$ cat src/rtl/sram_pkg.sv
// sram_pkg
//   Shared definitions for the SRAM frame reader: default data and address
//   widths, SRAM strobe polarity constants and the reader FSM encoding.
//   No ports; imported by sram_rd_fifo and sram_frame_reader.
package sram_pkg;

  localparam int DEF_DW = 16;
  localparam int DEF_AW = 19;

  // SRAM strobes are active high.
  localparam logic SRAM_SEL_ON  = 1'b1;
  localparam logic SRAM_SEL_OFF = 1'b0;
  localparam logic SRAM_RD_ON   = 1'b1;
  localparam logic SRAM_RD_OFF  = 1'b0;
  localparam logic SRAM_WR_OFF  = 1'b0;

  typedef enum logic [1:0] {
    S_IDLE  = 2'd0,
    S_ISSUE = 2'd1,
    S_DRAIN = 2'd2,
    S_DONE  = 2'd3
  } rd_state_t;

endpackage

$ cat src/rtl/sram_rd_fifo.sv
// sram_rd_fifo
//   Synchronous FIFO that buffers returned SRAM words ahead of the pixel
//   stream. First-word-fall-through: head shows the oldest entry while the
//   FIFO is not empty.
// Ports
//   clk, rst    clock, synchronous active-high reset (empties the FIFO)
//   push        write push_data this cycle
//   push_data   word to store
//   pop         discard the head entry this cycle (never while empty)
//   head        oldest entry
//   empty       no entries stored
//   count       number of entries stored (0..DEPTH)
module sram_rd_fifo
  import sram_pkg::*;
#(
  parameter int DW    = DEF_DW,
  parameter int DEPTH = 4
) (
  input  logic                     clk,
  input  logic                     rst,
  input  logic                     push,
  input  logic [DW-1:0]            push_data,
  input  logic                     pop,
  output logic [DW-1:0]            head,
  output logic                     empty,
  output logic [$clog2(DEPTH):0]   count
);

  localparam int PW = $clog2(DEPTH);

  logic [DW-1:0] mem [DEPTH];
  logic [PW-1:0] wr_ptr;
  logic [PW-1:0] rd_ptr;
  logic          full;

  assign empty = (count == '0);
  assign full  = (count == (PW+1)'(DEPTH));
  assign head  = mem[rd_ptr];

  // Storage carries no reset; validity is tracked by count alone.
  always_ff @(posedge clk) begin
    if (push) begin
      mem[wr_ptr] <= push_data;
    end
  end

  // DEPTH is a power of two, so the pointers wrap naturally.
  always_ff @(posedge clk) begin
    if (rst) begin
      wr_ptr <= '0;
      rd_ptr <= '0;
      count  <= '0;
    end else begin
      if (push) begin
        wr_ptr <= wr_ptr + PW'(1);
      end
      if (pop) begin
        rd_ptr <= rd_ptr + PW'(1);
      end
      case ({push, pop})
        2'b10:   count <= count + (PW+1)'(1);
        2'b01:   count <= count - (PW+1)'(1);
        default: count <= count;
      endcase
    end
  end

  // The reader's credit scheme must never let these happen.
  a_no_overflow : assert property (@(posedge clk) disable iff (rst)
    !(push && full && !pop));
  a_no_underflow : assert property (@(posedge clk) disable iff (rst)
    !(pop && empty));

endmodule

$ cat src/rtl/sram_frame_reader.sv
// sram_frame_reader
//   Streams a full frame or a rectangular window out of the pixel SRAM.
//   Issues one read per cycle while credit is available, tracks the fixed
//   SRAM read latency with a valid shift register, and buffers returned
//   words in a FIFO feeding a valid/ready pixel stream.
// Ports
//   wclk, rst              clock, synchronous active-high reset (aborts a frame)
//   enable                 start request, sampled only while idle
//   base_addr, stride      frame base word address, words per line
//   x0, y0, win_w, win_h   window origin and size (latched at start)
//   selec_out_sram         SRAM chip select
//   write_out_sram         SRAM write strobe, always inactive
//   read_out_sram          SRAM read strobe, one word per cycle
//   addr_wr_out_sram       SRAM word address
//   data_wr_out_out_sram   SRAM read data, valid READ_LAT cycles after the strobe
//   pix_data, pix_valid    output pixel stream (FIFO head)
//   pix_ready              consumer accepts on pix_valid & pix_ready
//   busy                   high while a frame is being read or drained
//   frame_done             one-cycle pulse after the last pixel is accepted
// Stream handshake: a pixel transfers on any cycle where pix_valid and
// pix_ready are both high; once pix_valid rises it stays high and pix_data
// stays stable until that transfer happens.
module sram_frame_reader
  import sram_pkg::*;
#(
  parameter int DW         = DEF_DW,
  parameter int AW         = DEF_AW,
  parameter int CW         = 10,
  parameter int READ_LAT   = 2,
  parameter int FIFO_DEPTH = 4
) (
  input  logic          wclk,
  input  logic          rst,
  input  logic          enable,
  input  logic [AW-1:0] base_addr,
  input  logic [AW-1:0] stride,
  input  logic [CW-1:0] x0,
  input  logic [CW-1:0] y0,
  input  logic [CW-1:0] win_w,
  input  logic [CW-1:0] win_h,
  output logic          selec_out_sram,
  output logic          write_out_sram,
  output logic          read_out_sram,
  output logic [AW-1:0] addr_wr_out_sram,
  input  logic [DW-1:0] data_wr_out_out_sram,
  output logic [DW-1:0] pix_data,
  output logic          pix_valid,
  input  logic          pix_ready,
  output logic          busy,
  output logic          frame_done
);

  localparam int CNT_W = $clog2(FIFO_DEPTH) + 1;
  localparam logic [CNT_W:0] DEPTH_LIM = (CNT_W+1)'(FIFO_DEPTH);

  rd_state_t state;
  rd_state_t next_state;

  // Latched frame configuration and walk counters
  logic [AW-1:0]       stride_q;
  logic [CW-1:0]       win_w_q;
  logic [CW-1:0]       win_h_q;
  logic [AW-1:0]       line_addr;
  logic [CW-1:0]       col;
  logic [CW-1:0]       row;
  logic [AW-1:0]       origin;

  // Latency tracking and credit
  logic [READ_LAT-1:0] lat_pipe;
  logic                ret;
  logic [CNT_W-1:0]    outstanding;
  logic [CNT_W-1:0]    fifo_count;
  logic                credit;

  logic                start;
  logic                issue;
  logic                col_last;
  logic                row_last;
  logic                last_word;

  logic [DW-1:0]       fifo_head;
  logic                fifo_empty;
  logic                pop;

  // Window origin; y0*stride is only evaluated in the idle->issue cycle.
  assign origin = base_addr + AW'(y0) * stride + AW'(x0);

  assign col_last  = (col == win_w_q - CW'(1));
  assign row_last  = (row == win_h_q - CW'(1));
  assign last_word = col_last && row_last;

  // The word emerging from the latency pipe is written into the FIFO.
  assign ret = lat_pipe[READ_LAT-1];

  // Every in-flight read already owns a FIFO slot, so a push can never
  // find the FIFO full. Pops in the same cycle are not credited back early.
  assign credit = ({1'b0, outstanding} + {1'b0, fifo_count}) < DEPTH_LIM;

  assign pix_valid = !fifo_empty;
  assign pix_data  = pix_valid ? fifo_head : '0;
  assign pop       = pix_valid && pix_ready;

  assign write_out_sram = SRAM_WR_OFF;

  always_ff @(posedge wclk) begin
    if (rst) begin
      state <= S_IDLE;
    end else begin
      state <= next_state;
    end
  end

  always_comb begin
    next_state       = state;
    start            = 1'b0;
    issue            = 1'b0;
    busy             = 1'b0;
    read_out_sram    = SRAM_RD_OFF;
    selec_out_sram   = SRAM_SEL_OFF;
    addr_wr_out_sram = '0;
    case (state)
      S_IDLE: begin
        if (enable) begin
          start = 1'b1;
          if (win_w == '0 || win_h == '0) begin
            next_state = S_DONE;
          end else begin
            next_state = S_ISSUE;
          end
        end
      end
      S_ISSUE: begin
        busy = 1'b1;
        // Address is held on stall cycles because col only moves on issue.
        addr_wr_out_sram = line_addr + AW'(col);
        if (credit) begin
          issue          = 1'b1;
          read_out_sram  = SRAM_RD_ON;
          selec_out_sram = SRAM_SEL_ON;
          if (last_word) begin
            next_state = S_DRAIN;
          end
        end
      end
      S_DRAIN: begin
        busy = 1'b1;
        // An empty FIFO here means the final pixel has been handed over.
        if (outstanding == '0 && fifo_count == '0) begin
          next_state = S_DONE;
        end
      end
      S_DONE: begin
        next_state = S_IDLE;
      end
      default: begin
        next_state = S_IDLE;
      end
    endcase
  end

  always_ff @(posedge wclk) begin
    if (rst) begin
      stride_q    <= '0;
      win_w_q     <= '0;
      win_h_q     <= '0;
      line_addr   <= '0;
      col         <= '0;
      row         <= '0;
      lat_pipe    <= '0;
      outstanding <= '0;
      frame_done  <= 1'b0;
    end else begin
      // Registered so the pulse follows the S_DONE cycle.
      frame_done <= (state == S_DONE);
      lat_pipe   <= (lat_pipe << 1) | READ_LAT'(issue);

      case ({issue, ret})
        2'b10:   outstanding <= outstanding + CNT_W'(1);
        2'b01:   outstanding <= outstanding - CNT_W'(1);
        default: outstanding <= outstanding;
      endcase

      if (start) begin
        stride_q  <= stride;
        win_w_q   <= win_w;
        win_h_q   <= win_h;
        line_addr <= origin;
        col       <= '0;
        row       <= '0;
      end else if (issue) begin
        if (col_last) begin
          col       <= '0;
          row       <= row + CW'(1);
          line_addr <= line_addr + stride_q;
        end else begin
          col <= col + CW'(1);
        end
      end
    end
  end

  sram_rd_fifo #(
    .DW    (DW),
    .DEPTH (FIFO_DEPTH)
  ) u_fifo (
    .clk       (wclk),
    .rst       (rst),
    .push      (ret),
    .push_data (data_wr_out_out_sram),
    .pop       (pop),
    .head      (fifo_head),
    .empty     (fifo_empty),
    .count     (fifo_count)
  );

endmodule

$ cat config.mk
export PLATFORM = ihp-sg13g2
export DESIGN_NAME = sram_frame_reader
export DESIGN_NICKNAME = d
export VERILOG_FILES = /design/src/rtl/sram_pkg.sv /design/src/rtl/sram_rd_fifo.sv /design/src/rtl/sram_frame_reader.sv
export SDC_FILE = /design/constraint.sdc
export NUM_CORES = 1
export LEC_CHECK = 0
export BUFFER_PORTS_ARGS = -buffer_cell sg13g2_buf_2
export CAP_MARGIN = 0
export CORE_ASPECT_RATIO = 0.75
export CORE_MARGIN = 22
export CORE_UTILIZATION = 23
export CTS_BUF_LIST = sg13g2_buf_2 sg13g2_buf_4 sg13g2_buf_8
export CTS_CLUSTER_SIZE = 5
export DETAILED_ROUTE_END_ITERATION = 10
export PLACE_DENSITY = 0.35
export SLEW_MARGIN = 10
export SYNTH_ARGS = -nofsm -noshare
export SYNTH_HDL_FRONTEND = slang
export SYNTH_SLANG_ARGS = --single-unit
$ cat constraint.sdc
create_clock -name wclk -period 6.4 [get_ports wclk]
set_input_delay 0.32 -clock wclk [delete_from_list [all_inputs] [get_ports wclk]]
set_output_delay 0.32 -clock wclk [all_outputs]
set_load 0.005 [all_outputs]
==> results.cfg, run 1 <==
[route]
drt_iter0_markers = 468
detailroute.wirelength.metal3_um = 29500
drc_errors = 0
wl_metal4_um = 473
final_antenna_net_count = 0
highest-signal-layer = Metal4
wirelength_um = 64500
vias_per_cell = 5.72
dr.pass1.iters = 5
wl_per_cell_um = 27.0
vias = 13700
metal2_wire_length_um = 34500

[finish]
final_area_mm2 = 0.0309
num-nets-final = 2489
drive_gt1_share_pct = 8.24
area_growth_synth_to_finish_pct = 7.19
antenna_diodes = 0

[synth]
synth.lib_cells_used.distinct = 39
yosysWarnings = 1
synth_area_per_cell_um2 = 13.3
post_synth_inst_count = 2162
ys_seq_area_share_pct = 27.0
ys_seq_elements = 159
ys.flop_type = sg13g2_dfrbpq_1
syn_area_mm2 = 0.0288

[timing]
achievable-frequency_mhz = 281
drv_fanout = 1
timing.clock.skew_ps = 5.55
fin_tns_setup_ps = 0
timing_hold_violations_final = 0
worstMarginPinSlew_ps = 475
timing.final.crit_share_pct = 55.6
hold_ws_ps = 186
unrepaired_setup_endpoints_after_global_routing = no
final_max_slew_viol_count = 0
worst_slack_ps = 2840
maxSlewHeadroom_pct = 81.0
timing.final.crit_period_ps = 3560
setup-violations-final = 0

[worst_setup_path]
critPathArrivalTime_ps = 3740
r2r-end = line_addr[17]$_SDFFE_PP0P_
timing.critical_path.from_type = input pin
critical_path.max_fanout = 8
reg2reg_setup_slack_ps = 3610
cpPeakStageDelay_ps = 240
cpMaxStageDelayCell = sg13g2_a221oi_1
timing.critical_path.buf_inv = 5
r2r.worst_path.cells = 16
crit_end = line_addr[16]$_SDFFE_PP0P_
path_common_cell = sg13g2_buf_1
timing.critical_path.max_delay_family = compound AO/OA/AOI/OAI gates
crit_type = input pin to register
worstPathCellList = buf_2 > buf_1 > buf_1 > buf_1 > buf_1 > nand4_1 > o21ai_1 > xor2_1 > xnor2_1 > nand3_1 > a21o_1 > a21o_1 > a21oi_1 > nor2_1 > xnor2_1 > and3_1 > a221oi_1 > a221oi_1 > nand2b_1 > xnor2_1 > a221oi_1
critical_path_depth = 21
setup.worst_path.start = y0[2]
critical_path.reg2reg.startpoint = line_addr[1]$_SDFFE_PP0P_
crit_path_end_kind = register
worst-endpoint-required_ps = 6570

[clock_tree]
cts_setup_buffers = 0
tritoncts = done
cts_root_buffer = sg13g2_buf_8
clock_input_transition_at_the_sequential_cells_of_the_worst_setup_and_hold_paths_ps = 30
cts-htree-levels = 5
clock_path_buffers = 3
numClockSinks = 159
clock_latency_ps = 310
postCtsHoldBufs = 0
cts-resized-gates = 0
tritoncts_buffers = 49

[status]
violations = fanout limit
status = complete, but fails checks

[global_route]
grt_max_degree = 17
number_of_antenna_violations_at_the_first_check_in_global_routing = 0
grt_overflow = 0
grt_usage_pct = 5.22
grt_first_pass_wirelength_um = 97400
first_global_vias = 14200

[hold_path]
worst_hold_path_type = input pin to register
hold-path-cell-count = 3

[die]
dieHeight_um = 351
placement_rows = 80
initial_core_util_pct = 23.3
die_area_mm2 = 0.159
tapCellCount = 0
io-pin-count = 139
placeableCoreArea_mm2 = 0.124
die_width_um = 453

[placed_design]
numPortBuffers = 137
placed_area_mm2 = 0.0297
dp_worst_setup_slack_ps = 2550
place_hpwl_um = 53800
weighted_congestion_reported_at_the_end_of_routability_driven_placement = 0.464

[pwr]
maximum_vdd_drop_mv = 3.06
power.static_leakage_uw = 5.88
power_density_mw_per_mm2 = 148

[run]
max_cap_violations = 0
==> sequential cells by signal (all words and copies together) (netlist names), 3 cells and up, named ones only <==
signal        cells
col              10
stride_q         19
outstanding       3
u_fifo.mem       64
win_w_q          10
win_h_q          10
row              10
u_fifo.count      3
line_addr        19
==> cells in the mapped netlist (2+ instances only) <==
master           instances  share of area (%)
sg13g2_a21o_1           27                1.2
sg13g2_a21oi_1         145                4.6
sg13g2_a221oi_1         22                1.1
sg13g2_a22oi_1          41                1.5
sg13g2_and2_1           39                1.2
sg13g2_and3_1           10               0.44
sg13g2_and3_2            2              0.088
sg13g2_and4_1            2               0.10
sg13g2_buf_1           160                4.0
sg13g2_buf_16            2               0.31
sg13g2_buf_2            36                1.1
sg13g2_buf_4             9               0.45
sg13g2_buf_8            26                2.1
sg13g2_dfrbpq_1        159                 27
sg13g2_inv_1            40               0.76
sg13g2_mux2_1           74                4.7
sg13g2_mux4_1           16                2.1
sg13g2_nand2_1         370                9.3
sg13g2_nand2_2           4               0.15
sg13g2_nand2b_1         43                1.4
sg13g2_nand3_1          47                1.5
sg13g2_nand3b_1         15               0.66
sg13g2_nand4_1          27                1.0
sg13g2_nor2_1          171                4.3
sg13g2_nor2b_1          47                1.5
sg13g2_nor3_1           22               0.69
sg13g2_nor3_2            2               0.11
sg13g2_nor4_1           13               0.49
sg13g2_o21ai_1         164                5.2
sg13g2_or2_1            29               0.91
sg13g2_or3_1             9               0.40
sg13g2_or4_1             2               0.10
sg13g2_xnor2_1         279                 14
sg13g2_xor2_1          103                5.2
==> cells by family after synthesis <==
logic type | synth area share [%]
AO/OA/AOI/OAI | 13.6
XOR/XNOR | 19.2
buffers and inverters | 8.82
flip-flops | 27.0
multiplexers | 6.78
other | 0.0504
AND/OR/NAND/NOR | 24.5
==> placed cells by master, fill, tap and decap left out, types with 103 or more instances in the layout <==
cell             count
sg13g2_buf_1       116
sg13g2_buf_2       137
sg13g2_o21ai_1     164
sg13g2_nor2_1      171
sg13g2_xnor2_1     279
sg13g2_nand2_1     370
sg13g2_dfrbpq_1    159
sg13g2_xor2_1      103
sg13g2_a21oi_1     145
sg13g2_tiehi       159
==> power by group <==
part	switching [uW]	total [uW]	internal, uW
registers	91.2	1630	1540
clock network	316	882	560
logic	1150	2050	901
total	1560	4570	3000
==> worst reg2reg max path, delay by kind of cell, from the launching register on <==
family	cells	stage delay, ps
compound gates	8	1400
simple gates	6	730
xor+xnor	2	250
flops	1	280
==> through the flow <==
stage | utilization (%) | cells | total power [uW]
finish | 25.0 | 2390 | 4570
global route | 25.0 | 2390 | 4940
CTS | 25.0 | 2390 | 4650
detailed placement | 24.1 | 2340 | 3740
global placement | 24.1 | 2340 | 3730
floorplan | - | 2320 | 3340
==> routing by layer <==
layer | global-route usage [%] | vias up
Metal3 | 9.01 | 88
Metal1 | - | 7526
Metal2 | 12.2 | 6066
Metal5 | 0 | -
Metal4 | 0 | 0
==> worst min path at each step <==
stage	start	endpoint
6_report	win_h[5]	win_h_q[5]$_SDFFE_PP0P_
3_5_place_dp	lat_pipe[0]$_SDFF_PP0_	lat_pipe[1]$_SDFF_PP0_
3_3_place_gp	lat_pipe[0]$_SDFF_PP0_	lat_pipe[1]$_SDFF_PP0_
4_1_cts	win_h[5]	win_h_q[5]$_SDFFE_PP0P_
2_1_floorplan	lat_pipe[0]$_SDFF_PP0_	lat_pipe[1]$_SDFF_PP0_
5_1_grt	win_h[5]	win_h_q[5]$_SDFFE_PP0P_
==> area by class of cell <==
type                            instances  area (um2)
Inverter                               40         218
Clock inverter                          1        5.44
Multi-Input combinational cell       1728       18500
Tie cell                              160        1160
Clock buffer                           49        1160
Fill cell                            8738       92600
Sequential cell                       159        7790
Timing Repair Buffer                  253        2080
Note: power is estimated with default switching activity, not from simulation.
==> run 2, diff against run 1 <==
--- a/config.mk
+++ b/config.mk
@@ -13,7 +13,7 @@
 export CTS_BUF_LIST = sg13g2_buf_2 sg13g2_buf_4 sg13g2_buf_8
 export CTS_CLUSTER_SIZE = 5
 export DETAILED_ROUTE_END_ITERATION = 10
-export PLACE_DENSITY = 0.35
+export PLACE_DENSITY = 0.36
 export SLEW_MARGIN = 10
 export SYNTH_ARGS = -nofsm -noshare
 export SYNTH_HDL_FRONTEND = slang
==> constraint.sdc (replaced) <==
create_clock -name wclk -period 2.95 [get_ports wclk]
set_input_delay 0.1475 -clock wclk [delete_from_list [all_inputs] [get_ports wclk]]
set_output_delay 0.1475 -clock wclk [all_outputs]
set_load 0.005 [all_outputs]
==> results.cfg, run 2 (synthesis gave the netlist of run 1 again) <==
[pwr]
power.share.combinational_pct = 48.9
netSwitchingPower_uw = 3640
power_frac_clock_pct = 17.9
pint_uw = 7010
pwr-share-seq_pct = 33.3
power_density_mw_per_mm2 = 319
maximum_vdd_drop_mv = 7.98
switching_share_pct = 34.2
power.static_leakage_uw = 5.75

[hold_path]
hold_path_startpoint = stride[18]
hold-path-cell-count = 3
worst_hold_path_type = input pin to register

[die]
initial_core_util_pct = 23.3
die_width_um = 453
placement_rows = 80
placeableCoreArea_mm2 = 0.124
dieHeight_um = 351
die_area_mm2 = 0.159
tapCellCount = 0
io-pin-count = 139

[status]
status = complete, but fails checks
violations = fanout limit

[clock_tree]
tritoncts_buffers = 49
clock_path_buffers = 3
clock_input_transition_at_the_sequential_cells_of_the_worst_setup_and_hold_paths_ps = 30
numClockSinks = 159
cts_root_buffer = sg13g2_buf_8
clock_latency_ps = 320
cts-htree-levels = 5
tritoncts = done

[global_route]
first_global_vias = 15300
grt_usage_pct = 5.49
grt_max_degree = 17
number_of_antenna_violations_at_the_first_check_in_global_routing = 0
grt_overflow = 0
grt_first_pass_wirelength_um = 103000

[placed_design]
weighted_congestion_reported_at_the_end_of_routability_driven_placement = 0.467
place_hpwl_um = 56500
numPortBuffers = 137
dp_worst_setup_slack_ps = -99.2

[finish]
largestRegisters = u_fifo.mem x64, line_addr x19, stride_q x19
registers.top_by_ff_count = u_fifo.mem
mostFrequentLayoutCell = sg13g2_nand2_1
layout_common_cells = 370 x sg13g2_nand2_1, 332 x sg13g2_buf_1, 279 x sg13g2_xnor2_1, 168 x sg13g2_nor2_1, 164 x sg13g2_o21ai_1
num-nets-final = 2765
antenna_diodes = 0
area_growth_synth_to_finish_pct = 16.1
fillers = 8638
area_of_the_multi_input_gates_mm2 = 0.0185
flip_flop_count_of_the_largest_register_all_copies_and_words_added = 64
drive_gt1_share_pct = 9.64
post-route-util_pct = 27.1
area.sequential_mm2 = 0.00779

[timing]
timing.final.crit_share_pct = 94.3
timing_hold_violations_final = 0
unrepaired_setup_endpoints_after_global_routing = yes
worstMarginPinSlew_ps = 732
worst_slack_ps = 167
maxSlewHeadroom_pct = 70.8
achievable-frequency_mhz = 359
drv_fanout = 1
timing.clock.skew_ps = 7.57
setup-violations-final = 0
final_max_slew_viol_count = 0
timing.final.crit_period_ps = 2780
fin_tns_setup_ps = 0

[worst_setup_path]
crit_type = register to output port
worst-endpoint-required_ps = 2800
setup.worst_path.start = line_addr[1]$_SDFFE_PP0P_
crit_path_end_kind = output port
timing.critical_path.from_type = register
r2r.worst_path.cells = 19
critical_path.max_fanout = 6
critical_path.reg2reg.startpoint = line_addr[0]$_SDFFE_PP0P_
critPathArrivalTime_ps = 2640

[route]
detailroute.wirelength.metal3_um = 31000
vias = 14800
metal2_wire_length_um = 36000
wirelength_um = 67400
final_antenna_net_count = 0
dr.pass1.iters = 4
wl_per_cell_um = 25.3
drc_errors = 0
wl_metal4_um = 424
drt_iter0_markers = 455
vias_per_cell = 5.54

[run]
max_cap_violations = 0
## run 2: cell types whose count changed in the layout (fill, tap and decap cells not counted), sizes merged
cell and delta:
buf +264, dlygate4sd3 +12
## run 2: through the flow
| stage | instance area [um2] | std cells | total power (uW) | hold slack [ps] |
|---|---|---|---|---|
| floorplan | 30000 | 2320 | 7250 | 246 |
| global placement | 31800 | 2570 | 8740 | 252 |
| detailed placement | 31800 | 2570 | 8810 | 256 |
| CTS | 33200 | 2642 | 10800 | 0.463 |
| global route | 33400 | 2666 | 11600 | 0.772 |
| finish | 33400 | 2666 | 10700 | 23.3 |
## run 2: cell type report
cell class	count	share of cell area, %
Clock inverter	1	0.0163
Multi-Input combinational cell	1728	55.4
Timing Repair Buffer	529	13.7
Sequential cell	159	23.3
Inverter	40	0.651
Clock buffer	49	3.46
Tie cell	160	3.47
## run 2: path summary, 6_finish.rpt
check	end	slack (ps)
max	addr_wr_out_sram[18]	170
min	stride_q[18]$_SDFFE_PP0P_	20
max reg2reg	line_addr[17]$_SDFFE_PP0P_	250
min reg2reg	lat_pipe[1]$_SDFF_PP0_	260
## run 2: per-layer routing
metal	track usage, %	vias to the layer above	share of wire [%]
Metal1	-	8082	-
Metal2	12.7	6578	53
Metal3	9.53	117	46
Metal4	0	0	0.63
Metal5	0	-	0
## run 2: timing repair
item / in CTS / in global routing
endpoints found under the hold margin: 10 / 2
hold buffers: 10 / 2
pin swaps: 3 / 23
setup endpoints to repair: 3 / 15
gates resized for setup: 3 / 9
setup buffers: 12 / 26
## run 2: power by group through the flow
stage | registers [uW] | clock network, uW | logic (uW)
6_report | 3540 | 1900 | 5210
5_1_grt | 3580 | 2050 | 5940
4_1_cts | 3550 | 1950 | 5280
3_5_place_dp | 3570 | 0 | 5230
3_3_place_gp | 3570 | 0 | 5170
2_1_floorplan | 3430 | 0 | 3820
## run 2: worst max-delay path, cell delays in order, from the launching register on
cell and delay [ps]:
sg13g2_dfrbpq_2 230, sg13g2_a22oi_1 90, sg13g2_or3_1 200, sg13g2_nand3_1 60, sg13g2_a221oi_1 120, sg13g2_o21ai_1 170
sg13g2_a221oi_1 140, sg13g2_o21ai_1 150, sg13g2_a21oi_2 90, sg13g2_o21ai_1 160, sg13g2_a21oi_1 110, sg13g2_nor2_2 70
sg13g2_nand4_1 90, sg13g2_buf_2 110, sg13g2_nor2_2 80, sg13g2_nand4_1 130, sg13g2_xor2_1 130, sg13g2_nor2_1 80
sg13g2_buf_2 110
==> run 3, diff against run 2 <==
--- a/config.mk
+++ b/config.mk
@@ -7,7 +7,6 @@
 export LEC_CHECK = 0
 export BUFFER_PORTS_ARGS = -buffer_cell sg13g2_buf_2
 export CAP_MARGIN = 0
-export CORE_ASPECT_RATIO = 0.75
 export CORE_MARGIN = 22
 export CORE_UTILIZATION = 23
 export CTS_BUF_LIST = sg13g2_buf_2 sg13g2_buf_4 sg13g2_buf_8
==> results.cfg, run 3 (synthesis gave the netlist of run 1 again) <==
[worst_setup_path]
critical_path.max_fanout = 4
timing.critical_path.max_delay_family = compound AO/OA/AOI/OAI gates
crit_type = register to output port
timing.critical_path.buf_inv = 2
critPathArrivalTime_ps = 2610
cpMaxStageDelayCell = sg13g2_dfrbpq_2
worst-endpoint-required_ps = 2800
worstPathCellList = a22oi_1 > or3_1 > nand3_1 > a221oi_1 > o21ai_1 > a221oi_1 > o21ai_1 > a21oi_2 > o21ai_1 > a21oi_1 > nor2_2 > nand4_1 > buf_2 > nor2_2 > nand4_1 > xor2_1 > nor2_2 > buf_2
cpPeakStageDelay_ps = 200
timing.critical_path.from_type = register
crit_path_end_kind = output port

[pwr]
power.static_leakage_uw = 5.80
power_frac_clock_pct = 18.2
pwr-share-seq_pct = 33.7
power_density_mw_per_mm2 = 316
maximum_vdd_drop_mv = 29.3
power.share.combinational_pct = 48.1
switching_share_pct = 33.3
pint_uw = 6990
netSwitchingPower_uw = 3500

[clock_tree]
cts-htree-levels = 5
tritoncts_buffers = 49
numClockSinks = 159
clock_input_transition_at_the_sequential_cells_of_the_worst_setup_and_hold_paths_ps = 30
cts_root_buffer = sg13g2_buf_8
clock_latency_ps = 320
tritoncts = done
clock_path_buffers = 3

[status]
violations = fanout limit
status = complete, but fails checks

[finish]
mostFrequentLayoutCell = sg13g2_nand2_1
registers.top_by_ff_count = u_fifo.mem
layout_common_cells = 370 x sg13g2_nand2_1, 295 x sg13g2_buf_1, 279 x sg13g2_xnor2_1, 167 x sg13g2_nor2_1, 164 x sg13g2_o21ai_1
post-route-util_pct = 26.7
num-nets-final = 2732
antenna_diodes = 0
flip_flop_count_of_the_largest_register_all_copies_and_words_added = 64
drive_gt1_share_pct = 9.68
largestRegisters = u_fifo.mem x64, line_addr x19, stride_q x19
area_growth_synth_to_finish_pct = 15.2

[timing]
achievable-frequency_mhz = 363
unrepaired_setup_endpoints_after_global_routing = yes
hold_ws_ps = 12.9
maxSlewHeadroom_pct = 74.2
timing.clock.skew_ps = 10.0
worstMarginPinSlew_ps = 647
drv_fanout = 1
final_max_slew_viol_count = 0
setup-violations-final = 0
timing_hold_violations_final = 0
timing.final.crit_period_ps = 2760
timing.final.crit_share_pct = 93.5

[route]
dr.pass1.iters = 5
vias = 14600
wirelength_um = 66000
drt_iter0_markers = 582
drc_errors = 0
final_antenna_net_count = 0
vias_per_cell = 5.53
wl_per_cell_um = 25.1

[global_route]
grt_max_degree = 17
grt_usage_pct = 5.41
first_global_vias = 15100
grt_first_pass_wirelength_um = 102000
grt_overflow = 0
number_of_antenna_violations_at_the_first_check_in_global_routing = 0

[run]
max_cap_violations = 0

[placed_design]
place_hpwl_um = 55000
weighted_congestion_reported_at_the_end_of_routability_driven_placement = 0.506
numPortBuffers = 137

[die]
placement_rows = 93
die_area_mm2 = 0.158
placeableCoreArea_mm2 = 0.124
initial_core_util_pct = 23.2
io-pin-count = 139
tapCellCount = 0
dieHeight_um = 398
die_width_um = 398

[hold_path]
worst_hold_path_type = input pin to register
-- run 3: cell count changes in the layout (fill, tap and decap cells not counted) --
cell,before,now
sg13g2_and2_1,38,39
sg13g2_and2_2,1,0
sg13g2_buf_1,332,295
sg13g2_buf_4,4,7
sg13g2_buf_8,69,65
sg13g2_dfrbpq_1,156,155
sg13g2_dfrbpq_2,3,4
sg13g2_dlygate4sd3_1,12,17
sg13g2_nor2_1,168,167
sg13g2_nor2_2,4,5
sg13g2_nor3_1,19,22
sg13g2_nor3_2,5,2
sg13g2_nor4_1,13,12
sg13g2_nor4_2,1,2
-- run 3: power groups by stage --
stage / logic, uW / clock network (uW) / registers [uW]
3_5_place_dp: 5100 / 0 / 3570
4_1_cts: 5130 / 1950 / 3540
2_1_floorplan: 3820 / 0 / 3430
5_1_grt: 5720 / 2060 / 3580
3_3_place_gp: 5040 / 0 / 3560
6_report: 5050 / 1910 / 3540
-- run 3: layer usage --
metal / up-vias / wire length, um / GRT usage [%]
Metal3: 118 / 30700 / 9.26
Metal2: 6417 / 34700 / 12.7
Metal1: 8022 / - / -
Metal5: - / 0 / 0
Metal4: 0 / 526 / 0
-- run 3: worst reg2reg max path, stage delays in order (launching register included) --
cell and delay [ps]:
sg13g2_dfrbpq_2 200, sg13g2_buf_1 100, sg13g2_a22oi_1 110, sg13g2_or3_1 180, sg13g2_a21oi_1 130, sg13g2_nand3_1 130, sg13g2_a221oi_1 240, sg13g2_o21ai_1 170
sg13g2_a22oi_1 120, sg13g2_nor3_1 80, sg13g2_a221oi_1 220, sg13g2_nor3_1 90, sg13g2_o21ai_1 150, sg13g2_xor2_1 140, sg13g2_nand2_1 80, sg13g2_xor2_1 110
sg13g2_a221oi_1 130, sg13g2_and3_1 140
-- run 3: final cells by class --
class / count / area (um2)
inverters: 40 / 218
flip-flops and latches: 159 / 7800
multi-input cells: 1728 / 18500
fillers: 8764 / 91200
repair buffers: 496 / 4360
clock inverters: 1 / 5.44
tie cells: 160 / 1160
clock buffers: 49 / 1160
-- run 3: path summary, 6_finish.rpt --
kind | from | to | slack [ps] | cells after the start
worst max-delay path | line_addr[0]$_SDFFE_PP0P_ | addr_wr_out_sram[18] | 190 | 18
worst min-delay path | rst | win_h_q[2]$_SDFFE_PP0P_ | 10 | 2
worst max register to register | line_addr[0]$_SDFFE_PP0P_ | line_addr[17]$_SDFFE_PP0P_ | 320 | 17
worst min register to register | lat_pipe[0]$_SDFF_PP0_ | lat_pipe[1]$_SDFF_PP0_ | 270 | 1
-- run 3: metrics by stage --
| stage | total power [uW] | setup TNS, ps | cells | setup WS [ps] | instance area [um2] |
|---|---|---|---|---|---|
| floorplan | 7250 | 0 | 2320 | 370 | 30000 |
| global placement | 8600 | -71.9 | 2546 | -43.1 | 31600 |
| detailed placement | 8670 | -55.3 | 2546 | -33.2 | 31600 |
| CTS | 10600 | 0 | 2609 | 10.6 | 32900 |
| global route | 11400 | -442 | 2633 | -153 | 33200 |
| finish | 10500 | 0 | 2633 | 192 | 33200 |
-- run 3: timing repair --
item                                   CTS  global route
resized for setup                        6             5
endpoints found under the hold margin    5            33
pin swaps                                6            20
setup endpoints to repair                4            11
setup buffers                            8            15
hold buffers                             5            12
